File: src/rtl/uart_if_host_sequencer.sv
// Host-side sequencer for the ISO7816-3 UART interface block. It turns a byte stream into
// register writes, drains received characters, spaces writes by a guard time and flags rx timeouts.
module uart_if_host_sequencer #(
    parameter int unsigned GUARD_WIDTH = 8,
    parameter int unsigned WAIT_WIDTH  = 16
) (
    input  logic                   clk,
    input  logic                   nReset,
    input  logic [GUARD_WIDTH-1:0] guardCycles,
    input  logic [WAIT_WIDTH-1:0]  waitCycles,
    input  logic [7:0]             txByte,
    input  logic                   txValid,
    output logic                   txReady,
    output logic [7:0]             rxByte,
    output logic                   rxValid,
    output logic                   rxFrameErr,
    output logic                   rxOverrun,
    output logic                   rxTimeout,
    output logic                   busy,
    output logic [7:0]             dataIn,
    output logic                   nWeDataIn,
    input  logic [7:0]             dataOut,
    output logic                   nCsDataOut,
    input  logic [7:0]             statusOut,
    output logic                   nCsStatusOut
);

    localparam logic [2:0] ST_IDLE       = 3'd0;
    localparam logic [2:0] ST_WR         = 3'd1;
    localparam logic [2:0] ST_WAIT_START = 3'd2;
    localparam logic [2:0] ST_WAIT_END   = 3'd3;
    localparam logic [2:0] ST_GUARD      = 3'd4;
    localparam logic [2:0] ST_RD         = 3'd5;

    logic [2:0]             r_state;
    logic [2:0]             w_stateNext;
    logic [GUARD_WIDTH-1:0] r_guardCnt;
    logic [WAIT_WIDTH-1:0]  r_waitCnt;
    logic [WAIT_WIDTH:0]    w_waitInc;
    logic [7:0]             r_dataIn;
    logic [7:0]             r_rxByte;
    logic                   r_rxValid;
    logic                   r_rxFrameErr;
    logic                   r_rxOverrun;
    logic                   r_rxTimeout;
    logic                   r_nWeDataIn;
    logic                   r_nCsDataOut;
    logic                   r_nCsStatusOut;

    logic w_txRun;
    logic w_txPending;
    logic w_rxRun;
    logic w_rxStartBit;
    logic w_overrun;
    logic w_frameErr;
    logic w_bufferFull;
    logic w_unusedIsTx;
    logic w_rxDrain;
    logic w_idle;
    logic w_txAccept;
    logic w_waitClr;
    logic w_timeoutHit;

    assign w_txRun      = statusOut[7];
    assign w_txPending  = statusOut[6];
    assign w_rxRun      = statusOut[5];
    assign w_rxStartBit = statusOut[4];
    assign w_unusedIsTx = statusOut[3];
    assign w_overrun    = statusOut[2];
    assign w_frameErr   = statusOut[1];
    assign w_bufferFull = statusOut[0];

    // A pending rx character is only drained once the UART is not holding a tx byte.
    assign w_rxDrain  = w_bufferFull & ~w_txPending;
    assign w_idle     = (r_state == ST_IDLE);
    assign w_txAccept = w_idle & ~w_rxDrain & txValid;

    always_comb begin
        w_stateNext = r_state;
        case (r_state)
            ST_IDLE: begin
                if (w_rxDrain) begin
                    w_stateNext = ST_RD;
                end else if (txValid) begin
                    w_stateNext = ST_WR;
                end
            end
            ST_WR:         w_stateNext = ST_WAIT_START;
            ST_WAIT_START: if (!w_txPending) w_stateNext = ST_WAIT_END;
            ST_WAIT_END:   if (!w_txRun) w_stateNext = ST_GUARD;
            ST_GUARD:      if (r_guardCnt == '0) w_stateNext = ST_IDLE;
            ST_RD:         w_stateNext = ST_IDLE;
            default:       w_stateNext = ST_IDLE;
        endcase
    end

    // Counter is widened by one bit so a saturated count can never alias onto waitCycles.
    assign w_waitInc    = {1'b0, r_waitCnt} + (WAIT_WIDTH + 1)'(1);
    assign w_waitClr    = ~w_idle | w_rxRun | w_rxStartBit | w_bufferFull;
    assign w_timeoutHit = ~w_waitClr && (waitCycles != '0) && (w_waitInc == {1'b0, waitCycles});

    always_ff @(posedge clk or negedge nReset) begin
        if (!nReset) begin
            r_state        <= ST_IDLE;
            r_nWeDataIn    <= 1'b1;
            r_nCsDataOut   <= 1'b1;
            r_nCsStatusOut <= 1'b0;
        end else begin
            r_state        <= w_stateNext;
            r_nWeDataIn    <= (w_stateNext != ST_WR);
            r_nCsDataOut   <= (w_stateNext != ST_RD);
            r_nCsStatusOut <= (w_stateNext == ST_WR) || (w_stateNext == ST_RD) ||
                              (w_stateNext == ST_GUARD);
        end
    end

    always_ff @(posedge clk or negedge nReset) begin
        if (!nReset) begin
            r_dataIn   <= 8'h00;
            r_guardCnt <= '0;
        end else begin
            if (w_txAccept) begin
                r_dataIn <= txByte;
            end
            if ((r_state == ST_WAIT_END) && !w_txRun) begin
                r_guardCnt <= guardCycles;
            end else if ((r_state == ST_GUARD) && (r_guardCnt != '0)) begin
                r_guardCnt <= r_guardCnt - GUARD_WIDTH'(1);
            end
        end
    end

    always_ff @(posedge clk or negedge nReset) begin
        if (!nReset) begin
            r_rxByte     <= 8'h00;
            r_rxFrameErr <= 1'b0;
            r_rxOverrun  <= 1'b0;
            r_rxValid    <= 1'b0;
        end else begin
            r_rxValid <= (r_state == ST_RD);
            if (r_state == ST_RD) begin
                r_rxByte     <= dataOut;
                r_rxFrameErr <= w_frameErr;
                r_rxOverrun  <= w_overrun;
            end
        end
    end

    always_ff @(posedge clk or negedge nReset) begin
        if (!nReset) begin
            r_waitCnt   <= '0;
            r_rxTimeout <= 1'b0;
        end else begin
            r_rxTimeout <= w_timeoutHit;
            if (w_waitClr || w_timeoutHit) begin
                r_waitCnt <= '0;
            end else if (r_waitCnt != '1) begin
                r_waitCnt <= w_waitInc[WAIT_WIDTH-1:0];
            end
        end
    end

    assign txReady      = w_idle & ~w_rxDrain;
    assign busy         = ~w_idle;
    assign dataIn       = r_dataIn;
    assign nWeDataIn    = r_nWeDataIn;
    assign nCsDataOut   = r_nCsDataOut;
    assign nCsStatusOut = r_nCsStatusOut;
    assign rxByte       = r_rxByte;
    assign rxValid      = r_rxValid;
    assign rxFrameErr   = r_rxFrameErr;
    assign rxOverrun    = r_rxOverrun;
    assign rxTimeout    = r_rxTimeout;

endmodule

File: config.mk
export PLATFORM = ihp-sg13g2
export DESIGN_NAME = uart_if_host_sequencer
export DESIGN_NICKNAME = d
export VERILOG_FILES = /design/src/rtl/uart_if_host_sequencer.sv
export SDC_FILE = /design/constraint.sdc
export NUM_CORES = 1
export LEC_CHECK = 0
export ABC_AREA = 1
export BUFFER_PORTS_ARGS = -buffer_cell sg13g2_buf_4
export CELL_PAD_IN_SITES_DETAIL_PLACEMENT = 1
export CELL_PAD_IN_SITES_GLOBAL_PLACEMENT = 1
export CORE_UTILIZATION = 25
export CTS_CLUSTER_DIAMETER = 50
export DETAILED_ROUTE_END_ITERATION = 10
export GPL_ROUTABILITY_DRIVEN = 0
export PLACE_DENSITY = 0.54
export SYNTH_ARGS = -nofsm -noshare
export SYNTH_HDL_FRONTEND = slang
export SYNTH_SLANG_ARGS = --single-unit
File: constraint.sdc
create_clock -name clk -period 3 [get_ports clk]
set_clock_uncertainty 0.15 [all_clocks]
set_input_delay 0.9 -clock clk [delete_from_list [all_inputs] [get_ports clk]]
set_output_delay 0.9 -clock clk [all_outputs]
set_load 0.02 [all_outputs]
==> flow_summary.ini, run 1 <==
[critical_path]
worst_ep_arrival_time_ns = 2.30
timing.critical_path.fanout_max = 7
crit_required_ns = 2.96
critPathLaunchType = input pin
element_type_at_the_critical_path_end = flip-flop
type_of_the_worst_setup_path = input pin to flip-flop

[clocking]
clock_latency_ns = 0.23
cts.hold.buffers_added = 0
cts_buffer_depth = 2
numCtsBuffers = 9
htree_num_levels = 3
path_clk_slew_ns = 0.05
number_of_post_cts_setup_repair_buffers = 0
cts_tree = done
cts_resized = 0
clock_sink_count = 50
clock_tree.root_cell = sg13g2_buf_4

[route]
metal4RoutedLength_um = 36
detail_route.wirelength.metal2_um = 5420
routed-via-count = 2207
viasPerCell = 5.49
drt-initial-drc-count = 73
final_antenna_net_count = 0
drtPass1Iterations = 4
metal3RoutedLength_um = 4850
totalWireLength_um = 10300
detail_route.drc_violations = 0
avgRoutedWirePerCell_um = 25.6

[timing]
final.setup.tns_ns = 0
clock.fmax_mhz = 427
timing.final.max_slew_violations = 0
final-hold-violation-count = 0
final-setup-viol-count = 0
min_hold_slack_ns = 0.158
slew-limit-headroom = 0.854
grt_setup_unrepaired = false
timing_worst_slew_pin_value_ns = 0.365
number_of_max_fanout_violations_in_the_final_report = 0
timing.final.crit_period_ns = 2.34
min_period_over_period = 0.781

[logic_synthesis]
synth_sequential_area_ratio = 0.508
syn-cell-area_um2 = 4830
synthesis.area_per_instance_um2 = 16.0
yosys_warnings = 1
netlist-cell-type-count = 27
syn-instance-count = 301
synth_largest_type_area_fraction = 0.508
synth_seq_cells = 50
yosys-top-cells-area = sg13g2_dfrbpq_1 51%, sg13g2_nand2_1 7.4%, sg13g2_mux2_1 6.8%
synth_largest_area_cell = sg13g2_dfrbpq_1
mappedNetlistNets = 352

[grt]
largest_net_degree_at_the_start_of_global_routing = 9
number_of_global_route_vias_before_repair = 2482
grt_util_all_layers = 0.0483
grt_pass1_wl_um = 16500
grt_remaining_overflow = 0
number_of_antenna_violations_at_the_first_check_in_global_routing = 0

[floorplanning]
core-area_um2 = 18800
top_level_ports = 76
die_x_um = 174
placementRows = 36
die_area_um2 = 30300
initial_core_util = 0.257
die_height_um = 174
tap_cells = 0

[run_status]
outcome = finished clean

[placed_design]
dpl.hpwl_um = 8380
placed_cell_area_um2 = 5970
placement.io_buffers = 74

[finish]
finish.net_count = 449
layout_area_growth_over_synthesis_pct = 27.2
final_common_cell = sg13g2_buf_4
most-common-layout-cells = 83 x sg13g2_buf_4, 50 x sg13g2_dfrbpq_1, 49 x sg13g2_nand2_1
postLayoutCellArea_um2 = 6140
layout-drive-gt1-share = 0.259
nFillCells = 1368
antenna_cells_inserted = 0

[min_path]
hold_path.class = flip-flop to flip-flop

[run]
drv.max_cap_violation_count = 0

[pwr]
power.leakage_uw = 0.788
power.ir.vdd_worst_v = 0.00220
power_density_nw_per_um2 = 355
-- layout make-up --
class / instances / area, um^2 / area share
clock inverter: 6 / 32.7 / 0.00532
timing repair buffer: 92 / 1210 / 0.197
inverter: 37 / 201 / 0.0328
multi-input combinational: 208 / 2110 / 0.344
sequential: 50 / 2450 / 0.399
clock buffer: 9 / 131 / 0.0213
-- power by group --
part | internal [uW] | total, uW | switching (uW)
combinational | 338 | 636 | 297
clock | 117 | 279 | 161
sequential | 1190 | 1260 | 74.7
-- state kept, by name (all words and copies together) (netlist names) --
signal and count:
rxFrameErr 1, dataIn 8, rxValid 1, nWeDataIn 1, rxTimeout 1, rxByte 8, r_guardCnt 8, rxOverrun 1
nCsStatusOut 1, nCsDataOut 1, r_waitCnt 16, r_state 3
-- synth_stat cells --
| cell | instances |
|---|---|
| sg13g2_nand3_1 | 23 |
| sg13g2_buf_8 | 1 |
| sg13g2_nor3_1 | 16 |
| sg13g2_nor4_1 | 1 |
| sg13g2_nand2_1 | 49 |
| sg13g2_nor2_2 | 4 |
| sg13g2_a21oi_1 | 7 |
| sg13g2_a21oi_2 | 1 |
| sg13g2_o21ai_1 | 9 |
| sg13g2_nand2b_1 | 6 |
| sg13g2_a22oi_1 | 2 |
| sg13g2_or2_1 | 1 |
| sg13g2_buf_2 | 2 |
| sg13g2_inv_1 | 37 |
| sg13g2_dfrbpq_1 | 50 |
| sg13g2_nand3b_1 | 2 |
| sg13g2_a21o_1 | 1 |
| sg13g2_nor2b_1 | 18 |
| sg13g2_mux2_1 | 18 |
| sg13g2_a221oi_1 | 1 |
| sg13g2_buf_1 | 3 |
| sg13g2_xor2_1 | 3 |
| sg13g2_nor2_1 | 21 |
| sg13g2_nor3_2 | 11 |
| sg13g2_nand4_1 | 4 |
| sg13g2_xnor2_1 | 9 |
| sg13g2_nand2_2 | 1 |
-- metrics by stage --
| stage | setup slack, ns | cells | power [uW] | util |
|---|---|---|---|---|
| after floorplan | 0.607 | 301 | 1620 | - |
| after global placement | 0.344 | 387 | 1920 | 0.318 |
| after detailed placement | 0.347 | 387 | 1930 | 0.318 |
| after CTS | 0.599 | 402 | 2210 | 0.326 |
| after global routing | 0.428 | 402 | 2300 | 0.326 |
| final | 0.657 | 402 | 2180 | 0.326 |
-- kinds of logic after synthesis --
logic type	Yosys count	synth area share
muxes	18	0.0677
and+or+nand+nor	157	0.291
DFF	50	0.508
buffers and inverters	43	0.0549
AOI/OAI and AO/OA	21	0.0432
xor gates and xnor gates	12	0.0361
-- final timing paths --
path,from,to,slack [ns],cells after the start
hold reg to reg,r_guardCnt[6],r_guardCnt[6],0.16,2
setup reg to reg,r_waitCnt[0],r_waitCnt[1],0.68,14
min in group asynchronous,nReset,dataIn[0],0.73,1
setup / recovery,statusOut[0],r_waitCnt[1],0.66,15
max in group asynchronous,nReset,rxByte[5],1.38,4
hold / removal,r_guardCnt[6],r_guardCnt[6],0.16,2
-- worst max-delay path, cell delays in order --
cell and delay [ns]:
sg13g2_buf_4 0.06, sg13g2_nor3_1 0.11, sg13g2_nand2_1 0.13, sg13g2_a21oi_1 0.09, sg13g2_nand3b_1 0.09, sg13g2_nor2_1 0.08
sg13g2_nand3_1 0.10, sg13g2_nor2_1 0.08, sg13g2_nor2b_1 0.11, sg13g2_nand2_1 0.05, sg13g2_nor2b_1 0.06, sg13g2_nand3_1 0.09
sg13g2_nor2_2 0.13, sg13g2_buf_2 0.17, sg13g2_nor3_2 0.05
-- metal layers --
layer	GRT usage	vias up	share of wire
Metal1	-	1218	-
Metal4	0	0	0.0035
Metal2	0.113	983	0.53
Metal5	0	-	0
Metal3	0.0827	6	0.47
Power figures use the tool's default switching activity.
==> run 2: changes to the inputs <==
Settings changed: ABC_AREA 1 to 0, PLACE_DENSITY 0.54 to 0.55.
Clock period 3 ns to 1.89 ns, I/O delays scaled along.
==> run 2 against run 1 <==
  * Flip-flop and latch count did not move
  * Final cell count rose by 4.7%
  * Combinational power rose by 51%
  * Sequential power rose by 60%
  * Sequential share of layout area fell by 3.1 points
  * Largest cell class unchanged
  * Highest routed layer is now Metal3
==> flow_summary.ini, run 2 <==
[run_status]
outcome = finished clean

[timing]
slew-limit-headroom = 0.897
final-hold-violation-count = 0
final-setup-viol-count = 0
grt_setup_unrepaired = false
clock.fmax_mhz = 555
timing_worst_slew_pin_value_ns = 0.259
timing.final.crit_period_ns = 1.80
number_of_max_fanout_violations_in_the_final_report = 0
min_period_over_period = 0.954
timing.final.max_slew_violations = 0

[logic_synthesis]
synth_top_cells_by_count = 50 x sg13g2_dfrbpq_1, 26 x sg13g2_nor2_1, 23 x sg13g2_mux2_1
netlist-cell-type-count = 27
synth_largest_type_area_fraction = 0.491
count_leader_synth = sg13g2_dfrbpq_1
yosys_warnings = 1
synth_seq_cells = 50
syn-instance-count = 283
synthesis.area_per_instance_um2 = 17.6
synth_largest_area_cell = sg13g2_dfrbpq_1
synth_sequential_area_ratio = 0.491
mappedNetlistNets = 334
dominantRegCellSynth = sg13g2_dfrbpq_1
yosys-top-cells-area = sg13g2_dfrbpq_1 49%, sg13g2_mux2_1 8.4%, sg13g2_xor2_1 4.7%
syn-cell-area_um2 = 4990

[critical_path]
worst_r2r_path_depth = 8
type_of_the_worst_setup_path = input pin to flip-flop
critPathLaunchType = input pin
cpMaxStageDelayCell = sg13g2_or4_1
element_type_at_the_critical_path_end = flip-flop
r2r_start = r_waitCnt[3]
timing.critical_path.fanout_max = 8
crit_required_ns = 1.80
worst_ep_arrival_time_ns = 1.71
reg2reg_setup_slack_ns = 0.12
crit-reg2reg-capture = r_waitCnt[8]
crit_path_cell_trace = buf_4, or2_1, a21oi_1, mux4_1, a21oi_1, or4_1, nor4_2, buf_4, nor2_1
delay_contributed_by_the_slowest_stage_of_the_critical_path_ns = 0.23

[floorplanning]
die_height_um = 176
placementRows = 37
tap_cells = 0
die_area_um2 = 31100
core-area_um2 = 19700
die_x_um = 176
top_level_ports = 76
initial_core_util = 0.254

[finish]
finish.net_count = 468
largest_reg_flops = 16
antenna_cells_inserted = 0
final_non_filler_cell_total = 421
most-common-layout-cells = 75 x sg13g2_buf_4, 51 x sg13g2_buf_1, 49 x sg13g2_dfrbpq_1
layout_area_growth_over_synthesis_pct = 33.6
final_common_cell = sg13g2_buf_4
utilization_after_layout = 0.339
regMostFlops = r_waitCnt
layout-drive-gt1-share = 0.230

[clocking]
cts_tree = done
clock_sink_count = 50
cts.hold.buffers_added = 0
cts_buffer_depth = 2
clock_tree.root_cell = sg13g2_buf_8
path_clk_slew_ns = 0.03
clock_latency_ns = 0.17
numCtsBuffers = 9
htree_num_levels = 3

[grt]
grt_util_all_layers = 0.0495
grt_pass1_wl_um = 17700
global_routing_metal4_resource_utilization = 0
number_of_antenna_violations_at_the_first_check_in_global_routing = 0
use_metal2 = 0.112
grt_remaining_overflow = 0
largest_net_degree_at_the_start_of_global_routing = 9
grt_util_metal3 = 0.0881
number_of_global_route_vias_before_repair = 2771
grt.busiest_layer = Metal2

[pwr]
swShare = 0.225
power.ir.vdd_worst_v = 0.00324
part_of_the_power_in_the_clock_network = 0.174
power.share.sequential = 0.560
power.leakage_uw = 0.814
power_frac_comb = 0.266
intPower_uw = 2790
power.total_uw = 3610
power_density_nw_per_um2 = 541
switching_power_uw = 813

[route]
drt-initial-drc-count = 71
avgRoutedWirePerCell_um = 26.5
totalWireLength_um = 11100
routed-via-count = 2386
detail_route.drc_violations = 0
detail_route.wirelength.metal2_um = 5630
metal3RoutedLength_um = 5500
final_antenna_net_count = 0
drtPass1Iterations = 4
metal4RoutedLength_um = 0
viasPerCell = 5.67

[placed_design]
placement.io_buffers = 74
placedCellCount = 398
dpl.hpwl_um = 9220

[min_path]
worst_hold_path.endpoint = dataIn[3]
worst_hold_path.num_cells = 1
hold_path.class = flip-flop to flip-flop
min_from = dataIn[3]

[run]
drv.max_cap_violation_count = 0
run 2: cell types whose count changed after synthesis, moves of 7 or more:
| cell | delta |
|---|---|
| sg13g2_nor4_1 | +7 |
| sg13g2_inv_1 | -26 |
| sg13g2_nand3_1 | -14 |
| sg13g2_nand2_1 | -40 |
| sg13g2_o21ai_1 | +12 |
| sg13g2_xor2_1 | +13 |
| sg13g2_a21oi_1 | +15 |
| sg13g2_nor3_2 | -11 |
run 2: cell type report:
cell class	count	area, um^2
Clock buffer	9	212
Timing Repair Buffer	133	1540
Sequential cell	50	2450
Clock inverter	6	32.7
Multi-Input combinational cell	212	2380
Inverter	11	59.9
Fill cell	1424	13000
run 2: timing repair:
item | 4_1_cts | 5_1_grt
setup buffers | 0 | 8
resized for setup | 0 | 4
setup endpoints to repair | 0 | 8
run 2: how the worst max path moves through the flow:
stage | from | to | slack [ns] | cells past startpoint
after detailed placement | waitCycles[3] | r_waitCnt[8] | -0.15 | 9
after global routing | r_waitCnt[3] | r_waitCnt[4] | 0.004 | 8
after CTS | r_waitCnt[6] | r_waitCnt[8] | 0.03 | 8
after floorplan | waitCycles[3] | r_waitCnt[3] | 0.01 | 8
after global placement | waitCycles[3] | r_waitCnt[5] | -0.12 | 9
final | waitCycles[3] | r_waitCnt[8] | 0.09 | 9
run 2: layer usage:
metal | share of wire | up-vias
Metal1 | - | 1302
Metal2 | 0.51 | 1084
Metal3 | 0.49 | 0
Metal4 | 0 | 0
Metal5 | 0 | -
run 2: through the flow:
step	TNS, ns	setup WS (ns)	area, um^2	hold WS [ns]
4_1_cts	0	0.0266	6600	0.169
2_1_floorplan	0	0.0110	4990	0.116
6_report	0	0.0875	6670	0.169
3_3_place_gp	-1.34	-0.124	6360	0.132
5_1_grt	0	0.00416	6670	0.180
3_5_place_dp	-1.57	-0.148	6360	0.160
run 2: critical path: cells and delay by family:
family                 cells  cell delay [ns]
AO/OA/AOI/OAI              2             0.14
buffers and inverters      2             0.24
multiplexers               1             0.18
AND/OR/NAND/NOR            4             0.58
run 2: kinds of logic after synthesis:
group,share of synthesized area
multiplexers,0.0913
XOR/XNOR,0.0785
AO/OA/AOI/OAI,0.0887
buffers and inverters,0.0331
AND/OR/NAND/NOR,0.217
flip-flops,0.491
run 2: power by group through the flow:
stage / sequential, uW / clock (uW) / combinational, uW
5_1_grt: 2050 / 688 / 1040
4_1_cts: 2020 / 652 / 984
6_report: 2020 / 629 / 960
2_1_floorplan: 2110 / 0 / 406
3_3_place_gp: 2030 / 0 / 971
3_5_place_dp: 2030 / 0 / 988
